### src/rtl/chip8_exec_unit_if.sv
// Decode-side and memory-side handshake bundle for the CHIP-8 execute unit.
interface chip8_exec_unit_if #(
  parameter int DATA_W   = 8,
  parameter int NUM_KEYS = 16
);
  // ceil(DATA_W*log10(2)) in integer arithmetic
  localparam int DIGITS = (DATA_W * 30103 + 99999) / 100000;
  localparam int OFF_W  = $clog2(DIGITS);

  logic                flush;
  logic                in_valid;
  logic                in_ready;
  logic [5:0]          op;
  logic [DATA_W-1:0]   vx;
  logic [DATA_W-1:0]   vy;
  logic [7:0]          imm;
  logic [NUM_KEYS-1:0] keys;
  logic [DATA_W-1:0]   rnd;
  logic                res_valid;
  logic                wb_en;
  logic [DATA_W-1:0]   wb_data;
  logic                vf_en;
  logic [DATA_W-1:0]   vf_data;
  logic                skip;
  logic                mem_valid;
  logic                mem_ready;
  logic [OFF_W-1:0]    mem_offset;
  logic [7:0]          mem_data;
  logic                trap;

  modport master (
    output flush, in_valid, op, vx, vy, imm, keys, rnd, mem_ready,
    input  in_ready, res_valid, wb_en, wb_data, vf_en, vf_data, skip,
           mem_valid, mem_offset, mem_data, trap
  );

  modport slave (
    input  flush, in_valid, op, vx, vy, imm, keys, rnd, mem_ready,
    output in_ready, res_valid, wb_en, wb_data, vf_en, vf_data, skip,
           mem_valid, mem_offset, mem_data, trap
  );
endinterface

### src/rtl/chip8_exec_unit.sv
// CHIP-8 execute stage: single-cycle ALU/skip ops, key-wait and serial BCD
// store with valid/ready stall, flush and unsupported-op trap.
module chip8_exec_unit #(
  parameter int DATA_W   = 8,
  parameter int NUM_KEYS = 16
) (
  input logic             clk,
  input logic             rst,
  chip8_exec_unit_if.slave bus
);
  localparam int DIGITS = (DATA_W * 30103 + 99999) / 100000;
  localparam int OFF_W  = $clog2(DIGITS);
  localparam int BCD_W  = 4 * DIGITS;
  localparam int KEY_W  = $clog2(NUM_KEYS);
  localparam int CNT_W  = $clog2(DATA_W);

  localparam logic [5:0] OP_SE_B = 6,  OP_SE = 7,  OP_SNE_B = 8, OP_SNE = 9;
  localparam logic [5:0] OP_LD_B = 10, OP_LD = 11, OP_LD_K = 14, OP_BCD = 18;
  localparam logic [5:0] OP_ADDI = 21, OP_ADD = 22, OP_SUB = 24, OP_SUBN = 25;
  localparam logic [5:0] OP_OR = 26, OP_AND = 27, OP_XOR = 28, OP_SHR = 29;
  localparam logic [5:0] OP_SHL = 30, OP_RND = 31, OP_SKP = 33, OP_SKNP = 34;

  typedef enum logic [2:0] {IDLE, KEY_PRESS, KEY_RELEASE, BCD_CONV, BCD_EMIT} state_t;
  state_t state;

  logic              res_valid, wb_en, vf_en, skip, trap, mem_valid;
  logic [DATA_W-1:0] wb_data, vf_data;
  logic [OFF_W-1:0]  mem_offset;
  logic [7:0]        mem_data;
  logic [KEY_W-1:0]  key_idx;
  logic [DATA_W-1:0] bin;
  logic [BCD_W-1:0]  bcd;
  logic [CNT_W-1:0]  cnt;

  assign bus.in_ready   = (state == IDLE) && rst;
  assign bus.res_valid  = res_valid;
  assign bus.wb_en      = wb_en;
  assign bus.wb_data    = wb_data;
  assign bus.vf_en      = vf_en;
  assign bus.vf_data    = vf_data;
  assign bus.skip       = skip;
  assign bus.trap       = trap;
  assign bus.mem_valid  = mem_valid;
  assign bus.mem_offset = mem_offset;
  assign bus.mem_data   = mem_data;

  // Single-cycle result, computed straight from the accepted operands
  logic              sc_ok, sc_wb_en, sc_vf_en, sc_skip, sc_flag, key_hit;
  logic [DATA_W-1:0] sc_wb, immx;
  logic [DATA_W:0]   sum;

  always_comb begin
    immx    = DATA_W'(bus.imm);
    sum     = {1'b0, bus.vx} + {1'b0, bus.vy};
    key_hit = 1'b0;
    for (int k = 0; k < NUM_KEYS; k++)
      if (bus.vx == DATA_W'(k)) key_hit = bus.keys[k];
    sc_ok = 1'b1; sc_wb_en = 1'b0; sc_vf_en = 1'b0; sc_skip = 1'b0;
    sc_flag = 1'b0; sc_wb = '0;
    case (bus.op)
      OP_LD_B: begin sc_wb_en = 1'b1; sc_wb = immx; end
      OP_LD:   begin sc_wb_en = 1'b1; sc_wb = bus.vy; end
      OP_ADDI: begin sc_wb_en = 1'b1; sc_wb = bus.vx + immx; end
      OP_ADD:  begin sc_wb_en = 1'b1; sc_vf_en = 1'b1; sc_wb = sum[DATA_W-1:0]; sc_flag = sum[DATA_W]; end
      OP_SUB:  begin sc_wb_en = 1'b1; sc_vf_en = 1'b1; sc_wb = bus.vx - bus.vy; sc_flag = bus.vx >= bus.vy; end
      OP_SUBN: begin sc_wb_en = 1'b1; sc_vf_en = 1'b1; sc_wb = bus.vy - bus.vx; sc_flag = bus.vy >= bus.vx; end
      OP_OR:   begin sc_wb_en = 1'b1; sc_wb = bus.vx | bus.vy; end
      OP_AND:  begin sc_wb_en = 1'b1; sc_wb = bus.vx & bus.vy; end
      OP_XOR:  begin sc_wb_en = 1'b1; sc_wb = bus.vx ^ bus.vy; end
      OP_SHR:  begin sc_wb_en = 1'b1; sc_vf_en = 1'b1; sc_wb = bus.vx >> 1; sc_flag = bus.vx[0]; end
      OP_SHL:  begin sc_wb_en = 1'b1; sc_vf_en = 1'b1; sc_wb = bus.vx << 1; sc_flag = bus.vx[DATA_W-1]; end
      OP_RND:  begin sc_wb_en = 1'b1; sc_wb = bus.rnd & immx; end
      OP_SE_B:  sc_skip = bus.vx == immx;
      OP_SE:    sc_skip = bus.vx == bus.vy;
      OP_SNE_B: sc_skip = bus.vx != immx;
      OP_SNE:   sc_skip = bus.vx != bus.vy;
      OP_SKP:   sc_skip = key_hit;
      OP_SKNP:  sc_skip = !key_hit;
      default:  sc_ok = 1'b0;
    endcase
  end

  logic [KEY_W-1:0] low_idx;
  always_comb begin
    low_idx = '0;
    for (int k = NUM_KEYS - 1; k >= 0; k--)
      if (bus.keys[k]) low_idx = KEY_W'(k);
  end

  // Double-dabble step: add 3 to any digit >= 5, then shift in the next bit
  logic [BCD_W-1:0] bcd_adj, bcd_nxt;
  always_comb begin
    bcd_adj = bcd;
    for (int i = 0; i < DIGITS; i++)
      if (bcd[4*i +: 4] >= 4'd5) bcd_adj[4*i +: 4] = bcd[4*i +: 4] + 4'd3;
    bcd_nxt = {bcd_adj[BCD_W-2:0], bin[DATA_W-1]};
  end

  always_ff @(posedge clk or negedge rst) begin
    if (!rst) begin
      state <= IDLE;
      res_valid <= 1'b0; wb_en <= 1'b0; vf_en <= 1'b0; skip <= 1'b0; trap <= 1'b0;
      mem_valid <= 1'b0; wb_data <= '0; vf_data <= '0; mem_offset <= '0; mem_data <= '0;
      key_idx <= '0; bin <= '0; bcd <= '0; cnt <= '0;
    end else begin
      res_valid <= 1'b0; wb_en <= 1'b0; vf_en <= 1'b0; skip <= 1'b0; trap <= 1'b0;
      if (bus.flush) begin
        state     <= IDLE;
        mem_valid <= 1'b0;
      end else begin
        case (state)
          IDLE: if (bus.in_valid) begin
            if (bus.op == OP_LD_K) begin
              state <= KEY_PRESS;
            end else if (bus.op == OP_BCD) begin
              state <= BCD_CONV;
              bin   <= bus.vx;
              bcd   <= '0;
              cnt   <= '0;
            end else if (sc_ok) begin
              res_valid <= 1'b1;
              wb_en     <= sc_wb_en;
              vf_en     <= sc_vf_en;
              skip      <= sc_skip;
              wb_data   <= sc_wb;
              vf_data   <= DATA_W'(sc_flag);
            end else begin
              trap <= 1'b1;
            end
          end
          KEY_PRESS: if (|bus.keys) begin
            key_idx <= low_idx;
            state   <= KEY_RELEASE;
          end
          KEY_RELEASE: if (!bus.keys[key_idx]) begin
            res_valid <= 1'b1;
            wb_en     <= 1'b1;
            wb_data   <= DATA_W'(key_idx);
            state     <= IDLE;
          end
          BCD_CONV: begin
            bcd <= bcd_nxt;
            bin <= bin << 1;
            cnt <= cnt + 1'b1;
            if (cnt == CNT_W'(DATA_W - 1)) begin
              state      <= BCD_EMIT;
              mem_valid  <= 1'b1;
              mem_offset <= '0;
              mem_data   <= {4'd0, bcd_nxt[BCD_W-1 -: 4]};
            end
          end
          BCD_EMIT: if (bus.mem_ready) begin
            if (mem_offset == OFF_W'(DIGITS - 1)) begin
              mem_valid <= 1'b0;
              res_valid <= 1'b1;
              state     <= IDLE;
            end else begin
              // bcd shifts so its top nibble is always the digit on the bus
              mem_offset <= mem_offset + 1'b1;
              mem_data   <= {4'd0, bcd[BCD_W-5 -: 4]};
              bcd        <= bcd << 4;
            end
          end
          default: state <= IDLE;
        endcase
      end
    end
  end
endmodule

### src/flat_wrapper.sv
// flat-port wrapper written by rule: the top's interface ports become plain ports
module chip8_exec_unit_flat 
#(
  parameter int DATA_W   = 8,
  parameter int NUM_KEYS = 16
)
  (clk, rst, bus_flush, bus_in_valid, bus_op, bus_vx, bus_vy, bus_imm, bus_keys, bus_rnd, bus_mem_ready, bus_in_ready, bus_res_valid, bus_wb_en, bus_wb_data, bus_vf_en, bus_vf_data, bus_skip, bus_mem_valid, bus_mem_offset, bus_mem_data, bus_trap);
  chip8_exec_unit_if #(.DATA_W(DATA_W), .NUM_KEYS(NUM_KEYS)) bus_i ();
  input logic clk;
  input logic rst;
  input wire logic [$bits(bus_i.flush)-1:0] bus_flush;
  input wire logic [$bits(bus_i.in_valid)-1:0] bus_in_valid;
  input wire logic [$bits(bus_i.op)-1:0] bus_op;
  input wire logic [$bits(bus_i.vx)-1:0] bus_vx;
  input wire logic [$bits(bus_i.vy)-1:0] bus_vy;
  input wire logic [$bits(bus_i.imm)-1:0] bus_imm;
  input wire logic [$bits(bus_i.keys)-1:0] bus_keys;
  input wire logic [$bits(bus_i.rnd)-1:0] bus_rnd;
  input wire logic [$bits(bus_i.mem_ready)-1:0] bus_mem_ready;
  output wire logic [$bits(bus_i.in_ready)-1:0] bus_in_ready;
  output wire logic [$bits(bus_i.res_valid)-1:0] bus_res_valid;
  output wire logic [$bits(bus_i.wb_en)-1:0] bus_wb_en;
  output wire logic [$bits(bus_i.wb_data)-1:0] bus_wb_data;
  output wire logic [$bits(bus_i.vf_en)-1:0] bus_vf_en;
  output wire logic [$bits(bus_i.vf_data)-1:0] bus_vf_data;
  output wire logic [$bits(bus_i.skip)-1:0] bus_skip;
  output wire logic [$bits(bus_i.mem_valid)-1:0] bus_mem_valid;
  output wire logic [$bits(bus_i.mem_offset)-1:0] bus_mem_offset;
  output wire logic [$bits(bus_i.mem_data)-1:0] bus_mem_data;
  output wire logic [$bits(bus_i.trap)-1:0] bus_trap;
  assign bus_i.flush = bus_flush;
  assign bus_i.in_valid = bus_in_valid;
  assign bus_i.op = bus_op;
  assign bus_i.vx = bus_vx;
  assign bus_i.vy = bus_vy;
  assign bus_i.imm = bus_imm;
  assign bus_i.keys = bus_keys;
  assign bus_i.rnd = bus_rnd;
  assign bus_i.mem_ready = bus_mem_ready;
  assign bus_in_ready = bus_i.in_ready;
  assign bus_res_valid = bus_i.res_valid;
  assign bus_wb_en = bus_i.wb_en;
  assign bus_wb_data = bus_i.wb_data;
  assign bus_vf_en = bus_i.vf_en;
  assign bus_vf_data = bus_i.vf_data;
  assign bus_skip = bus_i.skip;
  assign bus_mem_valid = bus_i.mem_valid;
  assign bus_mem_offset = bus_i.mem_offset;
  assign bus_mem_data = bus_i.mem_data;
  assign bus_trap = bus_i.trap;
  chip8_exec_unit #(.DATA_W(DATA_W), .NUM_KEYS(NUM_KEYS)) u_core (.clk(clk), .rst(rst), .bus(bus_i));
endmodule
### config.mk
export PLATFORM = asap7
export DESIGN_NAME = chip8_exec_unit_flat
export DESIGN_NICKNAME = d
export VERILOG_FILES = /design/src/rtl/chip8_exec_unit_if.sv /design/src/rtl/chip8_exec_unit.sv /design/src/flat_wrapper.sv
export SDC_FILE = /design/constraint.sdc
export NUM_CORES = 1
export LEC_CHECK = 0
export BUFFER_PORTS_ARGS = -buffer_cell BUFx2_ASAP7_75t_R
export CAP_MARGIN = 20
export CORE_ASPECT_RATIO = 0.7
export CORE_MARGIN = 1
export CORE_UTILIZATION = 48
export CORNER = BC
export CTS_BUF_LIST = BUFx16f_ASAP7_75t_R
export DETAILED_ROUTE_END_ITERATION = 8
export HOLD_SLACK_MARGIN = 8.0
export MAX_ROUTING_LAYER = M5
export PLACE_DENSITY = 0.75
export RECOVER_POWER = 100
export SLEW_MARGIN = 20
export SYNTH_ARGS = -nofsm -noshare
export SYNTH_HDL_FRONTEND = slang
export SYNTH_SLANG_ARGS = --single-unit
export TNS_END_PERCENT = 5
### constraint.sdc
# times in ps, capacitances in fF
create_clock -name clk -period 340 [get_ports clk]
set_input_delay 68 -clock clk [delete_from_list [all_inputs] [get_ports clk]]
set_output_delay 68 -clock clk [all_outputs]
set_load 1 [all_outputs]
## After elaboration in Yosys (flattened, before gate mapping)

Cells that the tools add are included.

- Register bits: 55
- Bits in latches: 0
- Memory bits (writable): 0
- ROM bits: 0
- Bits of input ports: 59
- Output and inout port bits: 33
- Word-level logic and storage cells: 238
- Memories: 0

- $add $sub $neg: 9
- Multipliers: 0
- Divide/modulo/power cells: 0
- $lt $le $gt $ge: 6
- Equal/unequal tests: 61
- Shifts and indexed selects: 0
- Muxes and demuxes: 119
- Bitwise operators: 7
- Reductions and logical operators: 21

Operators with widths:

| cell | count |
|---|---|
| 8-bit case mux with 12 select lines | 1 |
| 8-bit two-way mux | 11 |
| 4-bit two-way mux | 18 |
| 6-bit by 5-bit == test with 1-bit output, second input constant | 11 |
| 8-bit by 4-bit == test with 1-bit output, second input constant | 8 |
| 12-bit two-way mux | 5 |
| 1-bit two-way mux | 55 |
| 8-bit case mux with 2 select lines | 3 |
| 3-bit two-way mux | 13 |
| 12-bit case mux with 3 select lines | 1 |
| 8-bit by 3-bit == test with 1-bit output, second input constant | 4 |
| 6-bit by 4-bit == test with 1-bit output, second input constant | 5 |
| 7-bit AND reduction | 3 |
| 18-bit OR reduction | 1 |
| 8-bit AND | 2 |
| 8-bit by 2-bit == test with 1-bit output, second input constant | 2 |
| 8-bit == test | 2 |
| 8-bit greater-or-equal comparator | 2 |
| 8-bit != test | 2 |
| 16-bit OR reduction | 1 |
| 8-bit subtractor | 2 |
| 3-bit case mux with 5 select lines | 1 |
| 2-bit != test, second input constant | 7 |
| 6-bit by 3-bit == test with 1-bit output, second input constant | 2 |
| other kinds (41) | 61 |

## Logic depth before layout (Yosys ltp)

- Depth after elaboration: 25
- Depth in mapped cells: 14
- Mapped depth without buffers: 13

## Least setup slack after synthesis

Ideal clock, no wire load.

- Kind: input to register
- From: input bus_vx[0]
- To: register u_core.wb_data[7] (netlist: u_core.bus.wb_data[7])
- Arrival: 342.6 ps
- Data required time: 334.3 ps
- Setup slack: -8.3 ps
- Cell stages on the path: 14
- Path through: BUFx2 AND2x2 MAJx2 MAJx2 FAx1 FAx1 INVx1 FAx1 MAJx2 XNOR2x2 AO22x1 OR3x1 AO221x1 AO221x2

- Word-level cells in the longest chain between the ends: 7
- Elaborated cells between the ends (all ways): 10
- Those cells by class: add/sub (4); mux (6)

Ends and longest elaborated chain:

| item | line | source |
|---|---|---|
| start: declaration | flat_wrapper.sv:14 | `input wire logic [$bits(bus_i.vx)-1:0] bus_vx;` |
| 8-bit subtractor (tied with other cells) | chip8_exec_unit.sv:66 | `OP_SUBN: begin sc_wb_en = 1'b1; sc_vf_en = 1'b1; sc_wb = bus.vy - bus.vx; sc_flag = bus.vy >= bus.vx; end` |
| 8-bit case mux with 12 select lines (*) | chip8_exec_unit.sv:60 | `case (bus.op)` |
| 8-bit two-way mux (*) | chip8_exec_unit.sv:120 | `end else if (sc_ok) begin` |
| 8-bit two-way mux (*) | chip8_exec_unit.sv:115 | `end else if (bus.op == OP_BCD) begin` |
| 8-bit two-way mux (*) | chip8_exec_unit.sv:113 | `if (bus.op == OP_LD_K) begin` |
| 8-bit two-way mux (*) | chip8_exec_unit.sv:112 | `IDLE: if (bus.in_valid) begin` |
| 8-bit case mux with 2 select lines (*) | chip8_exec_unit.sv:111 | `case (state)` |
| end signal: assignment | chip8_exec_unit.sv:125 | `wb_data <= sc_wb;` |
| end signal: assignment | chip8_exec_unit.sv:138 | `wb_data <= DATA_W'(key_idx);` |
| end: declaration | chip8_exec_unit.sv:27 | `logic [DATA_W-1:0] wb_data, vf_data;` |

Every way passes the cells marked *; elsewhere a longest branch is shown, timed or not. The select of a mux whose other input is x is not followed.
A chain may end at the register's enable or synchronous reset.

## Final worst setup path

- From: input bus_imm[0]
- To: register u_core.wb_data[7] (netlist: u_core.bus.wb_data[7])

- Word-level cells in the longest chain between the ends: 7

Ends and longest elaborated chain:

| item | line | source |
|---|---|---|
| start: declaration | flat_wrapper.sv:16 | `input wire logic [$bits(bus_i.imm)-1:0] bus_imm;` |
| 8-bit adder | chip8_exec_unit.sv:63 | `OP_ADDI: begin sc_wb_en = 1'b1; sc_wb = bus.vx + immx; end` |
| 8-bit case mux with 12 select lines | chip8_exec_unit.sv:60 |  |
| 8-bit two-way mux | chip8_exec_unit.sv:120 |  |
| 8-bit two-way mux | chip8_exec_unit.sv:115 |  |
| 8-bit two-way mux | chip8_exec_unit.sv:113 |  |
| 8-bit two-way mux | chip8_exec_unit.sv:112 |  |
| 8-bit case mux with 2 select lines | chip8_exec_unit.sv:111 |  |

Every way passes these cells. The select of a mux whose other input is x is not followed.

==> results.md <==
* Top_reg_cell synth: DFFASRHQNx1
* Initial Util at 49.03%
* Hold Crit Depth at 1
* Worst reg2reg path depth at 7
* Placed cell area at 92.03 um^2
* CP Capture Type: flip-flop
* Vias in the first global route at 6111
* Status: completed
* Post-synth top cells: INVx1 (92), AO21x1 (67), NAND2x1 (53)
* Critical path required time at 366 ps
* CTS tree: done
* Tcrit/Tclk final at 93.16%
* Max-slew headroom at 46.04%
* Clock root buffer: BUFx16f
* Crit path max-delay cell type: MAJx2
* Critical Path AT at approximately 340 ps
* CTS sink cnt at slightly above 50
* Cts hold-fix bufs at 0
* Filler cell count at 977
* Worst hold slack at 38.90 ps
* Fmax at 3157 MHz
* Tmin final at 316.7 ps
* Area share of the largest cell type after synthesis at 23.39%
* LEAKAGE at 55.94 nW
* GR Util All Layers at 13.77%
* Share of post-route cells with drive strength above 1 at 34.76%
* Largest stage delay, worst path at around 24 ps
* I/O pin count at 92
* RSZ-0062 raised after global routing: false
* MaxCap Viol Count at 0
* Setup Skew at 3.020 ps
* Max-slew violations at 0
* Setup violators final at 0
* Mapped Avg Cell Area at 0.1191 um^2
* H-tree levels at 2
* CP max FO at 2
* Dominant cell type by area after synthesis: DFFASRHQNx1
* Least-Margin Pin Slew at between 150 and 200 ps
* Cell area after layout at 93.52 um^2
* R2R Setup Slk at approximately 45 ps
* Vias at 7191
* Cells after Synth at 694
* PD cells at 14120 nW/um^2
* Die span in y at 12.98 um
* Power Total at roughly 1.3 mW
* Grt total ovfl at 0
* Clock insertion delay at the later pin of the skew report at 33 ps
* Worst IR Drop VDD at about 5.7 mV
* Drt drc at 0
* DP Wirelength at 1612 um
* Die ar. at 229.5 um^2
* Mapped Area at 82.64 um^2
* Worst-path clk slew at 10 ps
* Hold Path Class: reg -> reg
* Seq/Total Area, Yosys at a little under a quarter
* Core area at 168.5 um^2
* DRT iter0 DRCs at 216
* Drt total wl at 2053 um
* Post-CTS sizing at 0
* Cts bufs inserted at 5
* Number of diodes at 0
* Top area cells in the synthesized netlist: DFFASRHQNx1 (23%), AO21x1 (7.1%), XNOR2x2 (5.8%)
* Die X-Extent at between 15 and 20 um
* Nets at ~890
* Post-synth ARST share at 100.0%
* Most numerous cell in the Yosys netlist: INVx1
* GPL Wtd Cong at 0.6547
* Synth warn at 1
* #FFs+latches synth at 51
* Final Hold Viols at 0
* Critical path class: in -> reg
* WL per Instance at 2.281 um
* Core Rows at 40
* Post-CTS Setup Repair Bufs at 0
* First-pass GRT wire length at 3143 um
* Critical-path cell list: BUFx2 > AND2x2 > MAJx2 > MAJx2 > FAx1 > FAx1 > INVx1 > FAx1 > MAJx2 > XNOR2x2 > AO22x1 > OR3x1 > AO221x1 > AO221x2
* Final ANT Viol Nets at 0
* Bufs on Longest Clock Path at 2
* Footprint of the multi-input gates at 55.27 um^2
* Register Area at 19.33 um^2
* Setup tns final at 0 ps
* Area growth syn-to-layout at 13.16%
* Library cells used by synthesis at 49
* I/O Buffers at 80
* Drt first pass iters at 4
* Vias per inst at 7.990
* Startpoint types: input port
* Pin count of the biggest net entering global routing at 52
-- cell type report --
cell class	instances	area share [%]
clock buffer	5	1.715
clock inverter	3	0.2339
inverter	94	4.443
multi-input combinational	501	59.11
sequential	51	20.67
tap	80	2.495
tie	62	2.900
timing repair buffer	104	8.435
-- metrics by stage --
step	worst slack, ps	utilization (%)	cells
floorplan	0.1116	-	754
global placement	-7.437	54.60	892
detailed placement	-7.659	54.60	892
CTS	25.54	55.68	900
global route	16.05	55.48	900
finish	23.25	55.48	900
-- layout by cell type (no fill, tap or decap), drive strengths merged, types with 19 or more instances in the layout --
master	netlist	layout
XNOR2	30	30
BUF	46	109
AO221	19	19
AO32	20	20
OA211	28	28
OA21	30	30
DFFASRHQN	51	51
AO21	67	67
INV	94	97
NOR2	27	27
AND2	29	29
NAND2	54	54
OR3	25	25
AND3	27	27
TIEHI	1	51
-- cells by family (layout without fill, tap and decap cells) --
logic type,after synthesis,after routing,synth area share (%)
xor+xnor,33,33,6.404
buf+inv,140,206,9.474
fa+ha+maj,25,25,4.940
compound gates,231,231,32.18
other cells,2,62,0.1059
simple gates,212,212,23.50
flops,51,51,23.39
-- final timing paths --
path                                         end               from
hold / removal                     u_core.bin[4]      u_core.bin[4]
setup / recovery           u_core.bus.wb_data[7]         bus_imm[0]
min in group asynchronous        u_core.state[0]                rst
hold reg to reg                    u_core.bin[4]      u_core.bin[4]
setup reg to reg           u_core.bus.wb_data[5]  u_core.key_idx[0]
max in group asynchronous  u_core.bus.wb_data[7]                rst
-- power by group --
group	switching [mW]	internal [mW]	leakage (nW)
Combinational	0.353	0.345	48.6
Sequential	0.0869	0.305	5.56
Clock	0.0923	0.138	1.78
-- sequential cells by signal (all words and copies together), names as in the netlist --
| signal | cells |
|---|---|
| u_core.key_idx | 4 |
| u_core.bus.mem_data | 4 |
| u_core.bus.wb_data | 8 |
| u_core.bus.mem_valid | 1 |
| u_core.bus.res_valid | 1 |
| u_core.bin | 8 |
| u_core.bus.wb_en | 1 |
| u_core.bus.trap | 1 |
| u_core.bcd | 12 |
| u_core.bus.skip | 1 |
| u_core.bus.mem_offset | 2 |
| u_core.bus.vf_data | 1 |
| u_core.state | 3 |
| u_core.bus.vf_en | 1 |
| u_core.cnt | 3 |
-- metal layers --
layer / track usage (%) / up-vias / wire, um
M1: - / 2642 / -
M2: 29.14 / 3840 / 821
M3: 18.06 / 647 / 866
M4: 2.896 / 62 / 311
M5: 1.709 / 0 / 52
M6: - / 0 / 0
M7: - / - / 0
-- worst max-delay path: cells and delay by family --
family                     cells  cell delay, ps
and+or+nand+nor                2              36
xor gates and xnor gates       1              24
adders and majority gates      6             126
AOI/OAI and AO/OA              3              62
buffers and inverters          2              25
(Power assumes the default switching activity.)
